### config.mk
export PLATFORM = asap7
export DESIGN_NAME = tt_proj_mux_ctrl
export DESIGN_NICKNAME = d
export VERILOG_FILES = /design/src/rtl/tt_proj_mux_ctrl.sv
export SDC_FILE = /design/constraint.sdc
export NUM_CORES = 1
export LEC_CHECK = 0
export ABC_AREA = 1
export BUFFER_PORTS_ARGS = -buffer_cell BUFx4_ASAP7_75t_R
export CAP_MARGIN = 20
export CORE_ASPECT_RATIO = 0.5
export CORE_UTILIZATION = 48
export CORNER = BC
export DETAILED_ROUTE_END_ITERATION = 10
export PLACE_DENSITY = 0.83
export SLEW_MARGIN = 20
export SYNTH_ARGS = -nofsm -noshare
export SYNTH_HDL_FRONTEND = slang
export SYNTH_SLANG_ARGS = --single-unit
### constraint.sdc
# times in ps, capacitances in fF
create_clock -name clk -period 200 [get_ports clk]
set_input_delay 30 -clock clk [delete_from_list [all_inputs] [get_ports clk]]
set_output_delay 30 -clock clk [all_outputs]
set_load 10 [all_outputs]
### src/rtl/tt_proj_mux_ctrl.sv
// -----------------------------------------------------------------------------
// tt_proj_mux_ctrl
//
// Shares one set of host pins between N_PROJ wrapped projects. A pending
// address is stepped by sel_inc pulses and cleared by sel_rst_n. While sel_ena
// is high, the project at the pending address gets a one-hot ena, the host pin
// bundle on its iw inputs, and its ow bundle routed back to the host. Every
// enable and every disable is wrapped in a guard interval. During that interval
// the project is enabled but sees clk=0 and rst_n=0 on its iw bundle.
//
// Ports
//   clk        system clock
//   rst_n      asynchronous active-low reset
//   sel_rst_n  async pin, active-low: clears the pending address
//   sel_inc    async pin: each rising edge steps the pending address (wraps)
//   sel_ena    async pin, level: enable the project at the pending address
//   host_iw    host pin bundle {uio_in, ui_in, rst_n, clk}
//   proj_ow    flattened project outputs, project k at [k*OW +: OW]
//   proj_iw    shared iw bus to all wrappers (registered)
//   proj_ena   one-hot or all-zero enable to the wrappers (registered)
//   host_ow    selected project's ow bundle (registered)
//   cur_addr   address of the active or settling project
//   busy       high while a guard interval (settle or drain) is running
// -----------------------------------------------------------------------------
module tt_proj_mux_ctrl #(
    parameter int N_PROJ       = 16,
    parameter int AW           = $clog2(N_PROJ),
    parameter int IW           = 18,
    parameter int OW           = 24,
    parameter int GUARD_CYCLES = 4
) (
    input  logic                 clk,
    input  logic                 rst_n,
    input  logic                 sel_rst_n,
    input  logic                 sel_inc,
    input  logic                 sel_ena,
    input  logic [IW-1:0]        host_iw,
    input  logic [N_PROJ*OW-1:0] proj_ow,
    output logic [IW-1:0]        proj_iw,
    output logic [N_PROJ-1:0]    proj_ena,
    output logic [OW-1:0]        host_ow,
    output logic [AW-1:0]        cur_addr,
    output logic                 busy
);

    localparam int GW = $clog2(GUARD_CYCLES + 1);

    typedef enum logic [1:0] {
        ST_OFF,
        ST_SETTLE,
        ST_ACTIVE,
        ST_DRAIN
    } state_t;

    state_t        state;
    logic [GW-1:0] gcnt;
    logic [AW-1:0] pending;

    logic sel_rst_n_p0, sel_rst_n_s;
    logic sel_inc_p0, sel_inc_s, sel_inc_q;
    logic sel_ena_p0, sel_ena_s;
    logic inc_edge;
    logic leave_req;

    logic [OW-1:0] proj_ow_arr [N_PROJ];

    function automatic logic [N_PROJ-1:0] onehot(input logic [AW-1:0] a);
        logic [N_PROJ-1:0] v;
        v    = '0;
        v[a] = 1'b1;
        return v;
    endfunction

    function automatic logic [AW-1:0] next_addr(input logic [AW-1:0] a);
        return (a == AW'(N_PROJ - 1)) ? '0 : a + AW'(1);
    endfunction

    for (genvar k = 0; k < N_PROJ; k++) begin : g_ow_split
        assign proj_ow_arr[k] = proj_ow[k*OW +: OW];
    end

    assign inc_edge  = sel_inc_s & ~sel_inc_q;
    // Any change of the requested project (or a drop of ena) tears the current one down.
    assign leave_req = ~sel_ena_s | (pending != cur_addr);

    // ---- stage: pin synchronizers and pending address ----
    always_ff @(posedge clk or negedge rst_n) begin
        if (!rst_n) begin
            sel_rst_n_p0 <= 1'b1;
            sel_rst_n_s  <= 1'b1;
            sel_inc_p0   <= 1'b0;
            sel_inc_s    <= 1'b0;
            sel_inc_q    <= 1'b0;
            sel_ena_p0   <= 1'b0;
            sel_ena_s    <= 1'b0;
            pending      <= '0;
        end else begin
            sel_rst_n_p0 <= sel_rst_n;
            sel_rst_n_s  <= sel_rst_n_p0;
            sel_inc_p0   <= sel_inc;
            sel_inc_s    <= sel_inc_p0;
            sel_inc_q    <= sel_inc_s;
            sel_ena_p0   <= sel_ena;
            sel_ena_s    <= sel_ena_p0;
            // The clear pin outranks a coincident increment.
            if (!sel_rst_n_s) begin
                pending <= '0;
            end else if (inc_edge) begin
                pending <= next_addr(pending);
            end
        end
    end

    // ---- stage: selection FSM and registered outputs ----
    always_ff @(posedge clk or negedge rst_n) begin
        if (!rst_n) begin
            state    <= ST_OFF;
            gcnt     <= '0;
            cur_addr <= '0;
            proj_ena <= '0;
            proj_iw  <= '0;
            host_ow  <= '0;
            busy     <= 1'b0;
        end else begin
            case (state)
                ST_OFF: begin
                    proj_ena <= '0;
                    proj_iw  <= '0;
                    host_ow  <= '0;
                    busy     <= 1'b0;
                    if (sel_ena_s) begin
                        cur_addr <= pending;
                        gcnt     <= GW'(GUARD_CYCLES);
                        proj_ena <= onehot(pending);
                        busy     <= 1'b1;
                        state    <= ST_SETTLE;
                    end
                end
                ST_SETTLE: begin
                    // Project is enabled but held with clk low and in reset.
                    proj_iw <= '0;
                    host_ow <= '0;
                    gcnt    <= gcnt - GW'(1);
                    if (leave_req) begin
                        gcnt  <= GW'(GUARD_CYCLES);
                        busy  <= 1'b1;
                        state <= ST_DRAIN;
                    end else if (gcnt == GW'(1)) begin
                        busy  <= 1'b0;
                        state <= ST_ACTIVE;
                    end
                end
                ST_ACTIVE: begin
                    if (leave_req) begin
                        proj_iw <= '0;
                        host_ow <= '0;
                        gcnt    <= GW'(GUARD_CYCLES);
                        busy    <= 1'b1;
                        state   <= ST_DRAIN;
                    end else begin
                        proj_iw <= host_iw;
                        host_ow <= proj_ow_arr[cur_addr];
                    end
                end
                ST_DRAIN: begin
                    // Keep ena up while the project sits in reset, then drop it;
                    // OFF always lasts at least one cycle before the next SETTLE.
                    proj_iw <= '0;
                    host_ow <= '0;
                    gcnt    <= gcnt - GW'(1);
                    if (gcnt == GW'(1)) begin
                        proj_ena <= '0;
                        busy     <= 1'b0;
                        state    <= ST_OFF;
                    end
                end
                default: begin
                    proj_ena <= '0;
                    proj_iw  <= '0;
                    host_ow  <= '0;
                    busy     <= 1'b0;
                    state    <= ST_OFF;
                end
            endcase
        end
    end

endmodule

# ---- Word-level counts from Yosys, hierarchy flattened
# Cells that the tools add are included.
dict set report word_totals {
  in_bits 407
  wordCells 74
  out_inout_bits 63
  register_bits 79
}
dict set report classes {
  bitwise_logic 5
  n_addsub 2
  magnitude_cmp 3
  n_mux 30
  eq_ne 11
  reduce_logical 8
}
# cell n
set ops {}
lappend ops {{24-bit binary-select mux with 4-bit select} 1}
lappend ops {{24-bit 2-to-1 mux} 3}
lappend ops {{24-bit case mux with 2 select lines} 1}
lappend ops {{18-bit case mux with 2 select lines} 1}
lappend ops {{16-bit 2-to-1 mux} 2}
lappend ops {{16-bit case mux with 2 select lines} 1}
lappend ops {{18-bit 2-to-1 mux} 1}
lappend ops {{4-bit 2-to-1 mux} 3}
lappend ops {{3-bit case mux with 4 select lines} 1}
lappend ops {{2-bit 2-to-1 mux} 5}
lappend ops {{3-bit 2-to-1 mux} 3}
lappend ops {{2-bit case mux with 4 select lines} 1}
lappend ops {{2-bit != test, second input constant} 3}
lappend ops {{2-bit AND reduction} 3}
lappend ops {{5-bit greater-or-equal comparator, second input constant} 1}
lappend ops {{4-bit by 5-bit < comparator with 1-bit output, second input constant} 1}
lappend ops {{1-bit 2-to-1 mux} 5}
lappend ops {{4-bit NOT with 5-bit output} 1}
lappend ops {{4-bit by 1-bit adder with 4-bit output, second input constant} 1}
lappend ops {{1-bit demux with 4-bit select} 1}
lappend ops {{2-bit equality test, second input constant} 2}
lappend ops {{4-bit equality test, second input constant} 1}
lappend ops {{4-bit by 1-bit greater-or-equal comparator with 1-bit output, second input constant} 1}
lappend ops {{4-bit != test} 1}
lappend ops {{other kinds (14)} 15}

# ---- Longest topological paths before layout
# Gate-level depths: netlist of the first run.
dict set report depth {
  depth_word 6
  mapped_depth 9
  mapped_depth_nobuf 8
}

# ---- Worst setup path before layout of the first run
# OpenSTA, ideal clock, no wires.
dict set report synth_path {
  path_type {reg-to-reg}
  start {reg cur_addr[0]}
  end {reg host_ow[3]}
  slack_ps 1.7
  required_time_ps 184.4
  setup_ps 15.6
  stages_incl_launch_ff 9
  n_path_buf 3
  period_less_slack_ps 198.3
  arrival_time_ps 182.7
  cell_sequence {DFFASRHQNx1 INVx2 BUFx3 BUFx2 BUFx3 OAI21x1 NAND2x1 AOI21x1 AOI211x1}
}
dict set report synth_via {
  elab_chain_len 6
  elab_cells_between_ends 8
  cone_classes {eq/ne (1); mux (5); bitwise (2)}
}
# element line
set synth_rtl {}
lappend synth_rtl {{start: declaration} 42} ;# output logic [AW-1:0] cur_addr,
lappend synth_rtl {{start signal: assignment} 132} ;# cur_addr <= pending;
lappend synth_rtl {{4-bit NOT with 5-bit output (not written as such)} 162} ;# host_ow <= proj_ow_arr[cur_addr];
lappend synth_rtl {{24-bit binary-select mux with 4-bit select} 162}
lappend synth_rtl {{24-bit 2-to-1 mux (not written as such) (2 in a row)} 162}
lappend synth_rtl {{24-bit 2-to-1 mux (*)} 154} ;# if (leave_req) begin
lappend synth_rtl {{24-bit case mux with 2 select lines (*)} 125} ;# case (state)
lappend synth_rtl {{end signal: assignment} 162}
lappend synth_rtl {{end: declaration} 41} ;# output logic [OW-1:0] host_ow,
# Mark *: on every way between the ends. The rest lies on a longest branch, timed or not. The select of a mux whose other input is x is not followed.
# A chain may end at the register's enable or synchronous reset.

# ---- Worst setup path after layout of the first run
dict set report layout_path {
  start {reg cur_addr[0]}
  end {reg host_ow[7]}
}
# Same word-level chain as after synthesis.

==> impl_metrics.toml, run 1 <==
[finish]
n_antenna_cell = 0
layout-area-overhead-vs-synth_pct = 55.0
postLayoutCoreUtil_pct = 77.0
finalNetCount = 1946
post_route_cells_drive_above_1_share_pct = 61.9
design_area_sq_um = 176

[global_routing]
largest_net_degree_at_the_start_of_global_routing = 63
gr-total-overflow = 0
gr-usage-all-layers_pct = 15.9
grt_pass1_vias = 11300
global_route_wire_length_before_repair_um = 6040

[timing]
clock_skew_ps = 3.22
final.min_clock_period_ps = 206
final.setup.tns_ps = -44.4
grt_setup_unrepaired = "yes"
worst_hold_slack_ps = 2.45
worst-slew-pin-transition_ps = 97.8
drv_slew = 0
finalSetupViolCount = 15
min_period_over_period_pct = 103
slew_headroom_pct = 69.4
final-hold-violation-count = 0
max_freq_mhz = 4850
final.setup.worst_slack_ps = -6.13

[clock_network]
clock_tree.htree_level_count = 3
clock_tree.root_cell = "BUFx8_ASAP7_75t_R"
cts-root-to-sink-buffers = 2
clock_latency_ps = 42
clk_transition_reported_paths_ps = 14
cts_tree = "built"
numClockSinks = 79
cts_buffers = 9

[power_and_ir_drop]
power_density_mw_per_mm2 = 22300
finalPower_uw = 3930
worst_ir_drop_on_vdd_mv = 13.6
p_leak_uw = 0.125

[worst_hold_path]
hold_path_class = "input pin to flop"

[worst_setup_path]
cp.required_ps = 227
startpoint_type = "flop"
cp_max_fo = 39
crit_arrival_ps = 233
crit_end_category = "flop"
worst-setup-path-type = "flop to flop"

[detailed_routing]
iter_0_drt_violations = 264
detailroute.via_count = 12000
antenna_violating_nets_post_route = 0
wl_m3_um = 1860
via_per_inst = 7.42
m4_wirelength_um = 631
top_signal_layer_used = "M5"
route.final.wire_length_um = 4250
routedLengthm2_um = 1280
detail_route.wl_per_cell_um = 2.62
count_of_unresolved_drc_violations_after_routing = 0
drt_pre_antenna_iters = 4

[status]
status = "complete, but fails checks"
violations = "setup timing"

[synth]
synth_sequential_area_ratio_pct = 26.4
syn-instance-count = 974
number_of_synthesized_register_bits = 79
netlist_area_sq_um = 114
ys_warn_count = 1
synth_cell_type_count = 31
avgSynthCellArea_sq_um = 0.117

[floorplanning]
placement_rows = 39
design.portCount = 470
fp.dieH_um = 12.9
initial_utilization_pct = 49.7
placeableCoreArea_sq_um = 229
die_w_um = 23.8
die-area_sq_um = 306

[job]
drv_cap = 0

[place]
numPortBuffers = 469
hpwlAfterDp_um = 3490
place_area_sq_um = 167
finalWeightedCongestion = 0.641
critical path, stage by stage (launching register included):
cell,delay (ps)
DFFASRHQNx1_ASAP7_75t_R,53
INVx4_ASAP7_75t_R,13
BUFx6f_ASAP7_75t_R,17
BUFx12f_ASAP7_75t_R,16
OA21x2_ASAP7_75t_R,24
OA21x2_ASAP7_75t_R,16
OA21x2_ASAP7_75t_R,17
OAI21x1_ASAP7_75t_R,9
NOR2x1_ASAP7_75t_R,8
cells in the mapped netlist:
library cell | instances | share of area [%]
AND3x1_ASAP7_75t_R | 48 | 3.7
AOI21x1_ASAP7_75t_R | 39 | 4.0
BUFx6f_ASAP7_75t_R | 3 | 0.39
NAND2x2_ASAP7_75t_R | 1 | 0.13
BUFx2_ASAP7_75t_R | 77 | 4.9
AND5x1_ASAP7_75t_R | 8 | 0.82
AND2x2_ASAP7_75t_R | 24 | 1.8
BUFx5_ASAP7_75t_R | 1 | 0.10
BUFx3_ASAP7_75t_R | 10 | 0.77
NOR2x1_ASAP7_75t_R | 43 | 3.3
NAND2x1_ASAP7_75t_R | 23 | 1.8
AO21x1_ASAP7_75t_R | 77 | 5.9
INVx2_ASAP7_75t_R | 4 | 0.21
AND4x1_ASAP7_75t_R | 4 | 0.36
TIEHIx1_ASAP7_75t_R | 1 | 0.039
OR2x2_ASAP7_75t_R | 3 | 0.23
OA21x2_ASAP7_75t_R | 323 | 29
NOR2x2_ASAP7_75t_R | 2 | 0.26
BUFx4_ASAP7_75t_R | 1 | 0.090
INVx4_ASAP7_75t_R | 1 | 0.077
XOR2x1_ASAP7_75t_R | 1 | 0.15
XNOR2x1_ASAP7_75t_R | 1 | 0.15
NAND3x1_ASAP7_75t_R | 4 | 0.56
XOR2x2_ASAP7_75t_R | 4 | 0.56
XNOR2x2_ASAP7_75t_R | 1 | 0.14
DFFASRHQNx1_ASAP7_75t_R | 79 | 26
AO22x1_ASAP7_75t_R | 1 | 0.12
AOI211x1_ASAP7_75t_R | 4 | 0.62
INVx1_ASAP7_75t_R | 90 | 3.5
OAI22x1_ASAP7_75t_R | 1 | 0.13
OAI21x1_ASAP7_75t_R | 95 | 9.8
through the flow:
stage / worst slack [ps] / cells
2_1_floorplan: 1.72 / 1052
3_3_place_gp: -5.81 / 1568
3_5_place_dp: -6.09 / 1568
4_1_cts: 0.0934 / 1593
5_1_grt: -5.78 / 1622
6_report: -6.13 / 1622
final cells by class:
cell class	count	area, sq um
sequential	79	29.9
clock inverter	6	0.802
inverter	95	4.39
timing repair buffer	568	60.9
multi-input combinational	707	72.5
fill	1207	52.5
clock buffer	10	1.81
tap	78	2.27
tie	79	3.46
state kept, by name (all words and copies together) (netlist names), 2 cells and up:
| register | flops |
|---|---|
| pending | 4 |
| cur_addr | 4 |
| host_ow | 24 |
| gcnt | 3 |
| state | 2 |
| proj_ena | 16 |
| proj_iw | 18 |
path summary, 6_finish.rpt:
path | end | startpoint | slack, ps | depth (start not counted)
max in group asynchronous | proj_ena[5]$_DFFE_PN0P_ | rst_n | 135 | 3
setup reg to reg | host_ow[7]$_DFF_PN0_ | cur_addr[0]$_DFFE_PN0P_ | -6 | 8
hold reg to reg | sel_inc_s$_DFF_PN0_ | sel_inc_p0$_DFF_PN0_ | 30 | 1
hold / removal | proj_iw[10]$_DFF_PN0_ | host_iw[10] | 2 | 2
setup / recovery | host_ow[7]$_DFF_PN0_ | cur_addr[0]$_DFFE_PN0P_ | -6 | 8
min in group asynchronous | pending[3]$_DFFE_PN0P_ | rst_n | 12 | 2
cells in the final DEF, fill, tap and decap left out, drive strengths merged:
| cell | n |
|---|---|
| AOI211 | 4 |
| XOR2 | 5 |
| AO22 | 1 |
| AND3 | 48 |
| CKINVDC | 1 |
| TIEHI | 79 |
| OAI21 | 95 |
| XNOR2 | 2 |
| AOI21 | 39 |
| AO21 | 77 |
| AND4 | 4 |
| OR2 | 3 |
| DFFASRHQN | 79 |
| OA21 | 323 |
| NAND3 | 4 |
| NOR2 | 45 |
| BUF | 578 |
| OAI22 | 1 |
| AND5 | 8 |
| INV | 100 |
| NAND2 | 24 |
| AND2 | 24 |
power breakdown:
part	switching [uW]	internal, uW	leakage, uW
combinational	1390	1510	0.115
sequential	43.7	477	0.00818
clock	244	260	0.00207
per-layer routing:
layer | vias up | GRT usage, %
M2 | 6131 | 32.2
M3 | 1106 | 28.4
M1 | 4414 | -
M5 | 0 | 10.3
M7 | - | 0
M4 | 381 | 8.13
M6 | 0 | 0
kinds of logic (layout without fill, tap and decap cells):
kind of cell	Yosys count	count (layout)	synth area share, %
buffers and inverters	187	679	10.0
other	1	79	0.0385
flip-flops	79	79	26.4
XOR/XNOR	7	7	1.01
AO/OA/AOI/OAI	540	540	49.6
AND/OR/NAND/NOR	160	160	13.0
timing repair:
action,4_1_cts,5_1_grt
pin swaps,0,30
gates cloned,0,7
hold buffers,3,3
setup endpoints to repair,23,34
hold endpoints to repair,3,4
resized for setup,14,39
setup buffers,6,20
No activity file was read; power rests on OpenSTA's default activity.
==> run 2, diff against run 1 <==
==> constraint.sdc (replaced) <==
# times in ps, capacitances in fF
create_clock -name clk -period 200 [get_ports clk]
set_input_delay 10 -clock clk [delete_from_list [all_inputs] [get_ports clk]]
set_output_delay 10 -clock clk [all_outputs]
set_load 10 [all_outputs]
==> impl_metrics.toml, run 2 (synthesis results as in run 1) <==
[finish]
largest_reg_flops = 24
layout-area-overhead-vs-synth_pct = 55.6
design_area_sq_um = 177
finalNetCount = 1966
footprint_of_the_multi_input_gates_sq_um = 72.5
largest-register = "host_ow"
most_common_cell_after_layout_fill_and_taps_aside = "BUFx4_ASAP7_75t_R"
largest_registers = "host_ow (24), proj_iw (18), proj_ena (16)"
area.sequential_sq_um = 29.9
num-fill-cells = 1167
post_route_cells_drive_above_1_share_pct = 62.0
post_layout_instance_count_excluding_filler_cells = 1642
n_antenna_cell = 0
most_used_cells_in_the_layout_excluding_fill_and_tap_cells = "468 x BUFx4_ASAP7_75t_R, 323 x OA21x2_ASAP7_75t_R, 95 x OAI21x1_ASAP7_75t_R"

[floorplanning]
die-area_sq_um = 306
initial_utilization_pct = 49.7
placeableCoreArea_sq_um = 229
fp.dieH_um = 12.9
design.portCount = 470
die_w_um = 23.8
placement_rows = 39

[detailed_routing]
detail_route.wl_per_cell_um = 2.60
route.final.wire_length_um = 4270
iter_0_drt_violations = 247
count_of_unresolved_drc_violations_after_routing = 0
drt_pre_antenna_iters = 4
via_per_inst = 7.39
antenna_violating_nets_post_route = 0
detailroute.via_count = 12100

[place]
place_area_sq_um = 167
hpwlAfterDp_um = 3440
numPortBuffers = 469
finalWeightedCongestion = 0.643
dp.cells = 1561

[worst_setup_path]
crit_end_category = "flop"
crit_path_frequent_cell = "OA21x2_ASAP7_75t_R"
crit_arrival_ps = 251
cp_slowest_stage_delay_ps = 49
cp_num_buf_inv = 2
cp.required_ps = 236
startpoint_type = "flop"
cp_max_fo = 60
timing.critical_path.max_delay_family = "compound AO/OA/AOI/OAI gates"
cp_slowest_cell = "DFFASRHQNx1_ASAP7_75t_R"
timing.critical_path.cells = "BUFx6f -> BUFx12f -> OA21x2 -> OA21x2 -> OAI21x1 -> AND3x1 -> NOR2x1"
worst-setup-path-type = "flop to flop"

[timing]
final.min_clock_period_ps = 215
worst_hold_slack_ps = 4.97
finalSetupViolCount = 14
grt_setup_unrepaired = "yes"
final-hold-violation-count = 0
clock_skew_ps = 3.02
worst-slew-pin-transition_ps = 142
min_period_over_period_pct = 107
slew_headroom_pct = 55.8
final.setup.worst_slack_ps = -14.7
drv_slew = 0
final.setup.tns_ps = -96.6
max_freq_mhz = 4660

[global_routing]
gr-usage-all-layers_pct = 16.4
global_route_wire_length_before_repair_um = 6250
largest_net_degree_at_the_start_of_global_routing = 61
grt_pass1_vias = 11900
gr-total-overflow = 0

[clock_network]
numClockSinks = 79
clock_latency_ps = 42
cts-root-to-sink-buffers = 2
clock_tree.root_cell = "BUFx8_ASAP7_75t_R"
cts_tree = "built"
clock_tree.htree_level_count = 3
clk_transition_reported_paths_ps = 13
cts_buffers = 9

[status]
violations = "setup timing"
status = "complete, but fails checks"

[worst_hold_path]
hold_path_class = "input pin to flop"

[job]
drv_cap = 0

[power_and_ir_drop]
worst_ir_drop_on_vdd_mv = 11.0
p_leak_uw = 0.124
power_density_mw_per_mm2 = 22000
==> run 2: cell count changes in the layout (fill, tap and decap cells not counted), moves of 3 or more <==
cell and delta:
INVx2_ASAP7_75t_R -4, AND2x2_ASAP7_75t_R -3, BUFx2_ASAP7_75t_R +45, AND2x4_ASAP7_75t_R +3, INVx1_ASAP7_75t_R +3, BUFx3_ASAP7_75t_R -15, BUFx6f_ASAP7_75t_R -9
==> run 2: per-layer routing <==
layer / vias to the layer above / track usage, % / routed length (um)
M3: 1115 / 30.0 / 1870
M5: 2 / 10.7 / 487
M6: 2 / 0 / 0
M1: 4454 / - / -
M2: 6174 / 31.9 / 1270
M4: 393 / 8.80 / 643
M7: - / 0 / 1
==> run 2: area by class of cell <==
class | instances | share of cell area, %
Timing Repair Buffer | 587 | 34.9
Sequential cell | 79 | 16.9
Clock buffer | 11 | 1.06
Timing Repair inverter | 1 | 0.0495
Inverter | 95 | 2.47
Tap cell | 78 | 1.29
Multi-Input combinational cell | 707 | 41.0
Clock inverter | 5 | 0.379
Tie cell | 79 | 1.95
==> run 2: report_power, final <==
part / internal (uW) / total [uW] / switching, uW
sequential: 477 / 518 / 40.5
clock: 261 / 500 / 240
combinational: 1490 / 2870 / 1380
==> run 2: final timing paths <==
kind                       cells after the start                    start                     end  slack, ps
max                                            7  cur_addr[0]$_DFFE_PN0P_    host_ow[7]$_DFF_PN0_        -15
min reg2reg                                    1     sel_inc_p0$_DFF_PN0_     sel_inc_s$_DFF_PN0_         29
min in group asynchronous                      5                    rst_n  sel_rst_n_p0$_DFF_PN1_         15
min                                            5               proj_ow[6]    host_ow[6]$_DFF_PN0_          5
max reg2reg                                    7  cur_addr[0]$_DFFE_PN0P_    host_ow[7]$_DFF_PN0_        -15
max in group asynchronous                      5                    rst_n   host_ow[18]$_DFF_PN0_        123
==> run 2: what timing repair did <==
action,4_1_cts,5_1_grt
hold buffers,50,0
cloned,1,4
pin swaps,0,8
gates resized for setup,10,33
setup buffers,1,9
endpoints found under the hold margin,62,0
endpoints found under the setup margin,7,28
==> run 2: stage by stage <==
stage                     power, uW  util [%]  setup slack [ps]
after CTS                      3720      75.9            0.0852
after global placement         3160      72.9            0.0557
after floorplan                2570         -              1.72
final                          3890      77.3             -14.7
after detailed placement       3180      72.9            -0.728
after global routing           4000      77.3             -5.43
==> run 2: worst min-delay path: cells and delay by family <==
family,cells,cell delay (ps)
buf+inv,1,16
compound gates,3,25
simple gates,1,6
==> run 3, diff against run 2 <==
- ABC_AREA: 1 -> 0
==> impl_metrics.toml, run 3 <==
[detailed_routing]
route.final.wire_length_um = 4140
count_of_unresolved_drc_violations_after_routing = 0
antenna_violating_nets_post_route = 0
routedLengthm2_um = 1280
drt_pre_antenna_iters = 4
via_per_inst = 7.09
detail_route.wl_per_cell_um = 2.33
m4_wirelength_um = 536
detailroute.via_count = 12600
top_signal_layer_used = "M5"
wl_m3_um = 1830
iter_0_drt_violations = 301

[synth]
synth_cell_type_count = 28
synthMostInstantiatedCell = "INVx1_ASAP7_75t_R"
synth.top_cells.by_count = "274 x INVx1_ASAP7_75t_R, 196 x NAND2x1_ASAP7_75t_R, 195 x OA211x2_ASAP7_75t_R"
syn-instance-count = 1111
synth_sequential_area_ratio_pct = 26.0
synth_largest_area_cell = "DFFASRHQNx1_ASAP7_75t_R"
number_of_synthesized_register_bits = 79
netlist_area_sq_um = 115
yosys.area.top_type_share_pct = 26.0
ys_warn_count = 1
avgSynthCellArea_sq_um = 0.104
synthArstFlopShare_pct = 100
postSynth.topFlopCell = "DFFASRHQNx1_ASAP7_75t_R"
post_synth_main_area_contributors = "DFFASRHQNx1_ASAP7_75t_R 26%, OA211x2_ASAP7_75t_R 20%, NAND2x1_ASAP7_75t_R 15%, INVx1_ASAP7_75t_R 10%, OR3x1_ASAP7_75t_R 7.8%"

[clock_network]
clock_latency_ps = 42
numClockSinks = 79
clk_transition_reported_paths_ps = 14
clock_tree.root_cell = "BUFx8_ASAP7_75t_R"
cts-root-to-sink-buffers = 2
clock_tree.htree_level_count = 3
cts_buffers = 9
cts_tree = "built"

[timing]
worst_hold_slack_ps = 3.97
final-hold-violation-count = 0
drv_slew = 0
final.setup.worst_slack_ps = -12.2
clock_skew_ps = 2.70
worst-slew-pin-transition_ps = 129
max_freq_mhz = 4710
finalSetupViolCount = 21
min_period_over_period_pct = 106
slew_headroom_pct = 59.8
grt_setup_unrepaired = "yes"
final.min_clock_period_ps = 212

[status]
status = "complete, but fails checks"
violations = "setup timing"

[floorplanning]
initial_utilization_pct = 48.8
design.portCount = 470
placeableCoreArea_sq_um = 236
die_w_um = 23.9
fp.dieH_um = 13.0
die-area_sq_um = 310
placement_rows = 40

[finish]
most_common_cell_after_layout_fill_and_taps_aside = "BUFx4_ASAP7_75t_R"
most_used_cells_in_the_layout_excluding_fill_and_tap_cells = "468 x BUFx4_ASAP7_75t_R, 274 x INVx1_ASAP7_75t_R, 195 x NAND2x1_ASAP7_75t_R, 195 x OA211x2_ASAP7_75t_R, 103 x OR3x1_ASAP7_75t_R"
post_layout_instance_count_excluding_filler_cells = 1779
n_antenna_cell = 0
num-fill-cells = 1309
largest-register = "host_ow"
largest_reg_flops = 24
area.sequential_sq_um = 29.9
layout-area-overhead-vs-synth_pct = 52.9
finalNetCount = 2101
footprint_of_the_multi_input_gates_sq_um = 65.6
largest_registers = "host_ow (24), proj_iw (18), proj_ena (16)"
post_route_cells_drive_above_1_share_pct = 48.1

[worst_setup_path]
regToRegSetupSlack_ps = -12
worstRegToRegCells = 6
cp_max_fo = 39
worst_r2r_endpoint = "host_ow[9]$_DFF_PN0_"
crit_end_category = "flop"
cp.required_ps = 227
startpoint_type = "flop"
worst_r2r_startpoint = "cur_addr[2]$_DFFE_PN0P_"
crit_arrival_ps = 239
worst-setup-path-type = "flop to flop"

[power_and_ir_drop]
power_density_mw_per_mm2 = 29800
finalPower_uw = 5260
worst_ir_drop_on_vdd_mv = 13.3
p_leak_uw = 0.110

[worst_hold_path]
hold_path_class = "input pin to async pin"

[job]
drv_cap = 0

[global_routing]
grt_pass1_vias = 12300
gr-total-overflow = 0
gr-usage-all-layers_pct = 15.6
largest_net_degree_at_the_start_of_global_routing = 48
global_route_wire_length_before_repair_um = 6070

[place]
hpwlAfterDp_um = 3370
dp.cells = 1706
pre_cts_slack_ps = -0.683
numPortBuffers = 469
finalWeightedCongestion = 0.636
-- run 3: changes by cell type after synthesis, sizes merged, moves of 42 or more --
cell / previous run / this run
OA21: 323 / 5
OA211: 0 / 195
INV: 95 / 275
NAND2: 24 / 197
OR3: 0 / 103
OAI21: 95 / 5
NOR2: 45 / 3
-- run 3: area by class of cell --
| type | instances | area share (%) |
|---|---|---|
| Inverter | 275 | 6.84 |
| Multi-Input combinational cell | 663 | 37.2 |
| Tap cell | 80 | 1.32 |
| Tie cell | 79 | 1.96 |
| Timing Repair Buffer | 587 | 34.2 |
| Sequential cell | 79 | 17.0 |
| Clock buffer | 10 | 1.03 |
| Clock inverter | 6 | 0.463 |
-- run 3: worst max-delay path by stage --
stage	startpoint	to	slack [ps]	cells after the start
after floorplan	cur_addr[2]$_DFFE_PN0P_	host_ow[10]$_DFF_PN0_	0.4	7
after global placement	cur_addr[0]$_DFFE_PN0P_	busy$_DFFE_PN0P_	-0.2	7
after detailed placement	cur_addr[0]$_DFFE_PN0P_	busy$_DFFE_PN0P_	-0.7	7
after CTS	cur_addr[2]$_DFFE_PN0P_	host_ow[6]$_DFF_PN0_	0.04	6
after global routing	cur_addr[2]$_DFFE_PN0P_	host_ow[2]$_DFF_PN0_	-7	7
final	cur_addr[2]$_DFFE_PN0P_	host_ow[9]$_DFF_PN0_	-12	6
-- run 3: power breakdown --
group	total [uW]	switching [uW]	internal, uW
clock network	510	250	261
registers	498	37.2	461
logic	4250	2040	2210
-- run 3: metal layers --
metal  up-vias  global-route usage [%]
M7           -                       0
M6           0                       0
M5           0                    10.0
M4         430                    6.06
M3        1141                    29.3
M2        6322                    31.9
M1        4729                       -
-- run 3: critical path: stages, from the launching register on --
cell and delay (ps):
DFFASRHQNx1_ASAP7_75t_R 43, BUFx6f_ASAP7_75t_R 18, BUFx10_ASAP7_75t_R 19, OA211x2_ASAP7_75t_R 46
OR3x1_ASAP7_75t_R 23, AO21x1_ASAP7_75t_R 18, AOI21x1_ASAP7_75t_R 9
-- run 3: what timing repair did --
| action | CTS | global route |
|---|---|---|
| pin swaps | 1 | 11 |
| gates resized for setup | 8 | 19 |
| setup buffers | 0 | 4 |
| endpoints found under the hold margin | 70 | 0 |
| hold buffers | 48 | 0 |
| gates cloned | 0 | 5 |
| endpoints found under the setup margin | 19 | 43 |
-- run 3: cells by family after synthesis --
group,after synthesis,share of synthesized area (%)
compound gates,302,28.9
xor+xnor,4,0.569
buf+inv,368,17.1
flops,79,26.0
other cells,1,0.0380
simple gates,357,27.4
-- run 3: stage by stage --
step	util (%)	instance area, sq um	TNS [ps]
2_1_floorplan	-	119	0
3_3_place_gp	71.2	168	-0.157
3_5_place_dp	71.2	168	-0.916
4_1_cts	73.9	175	0
5_1_grt	74.6	176	-101
6_report	74.6	176	-108
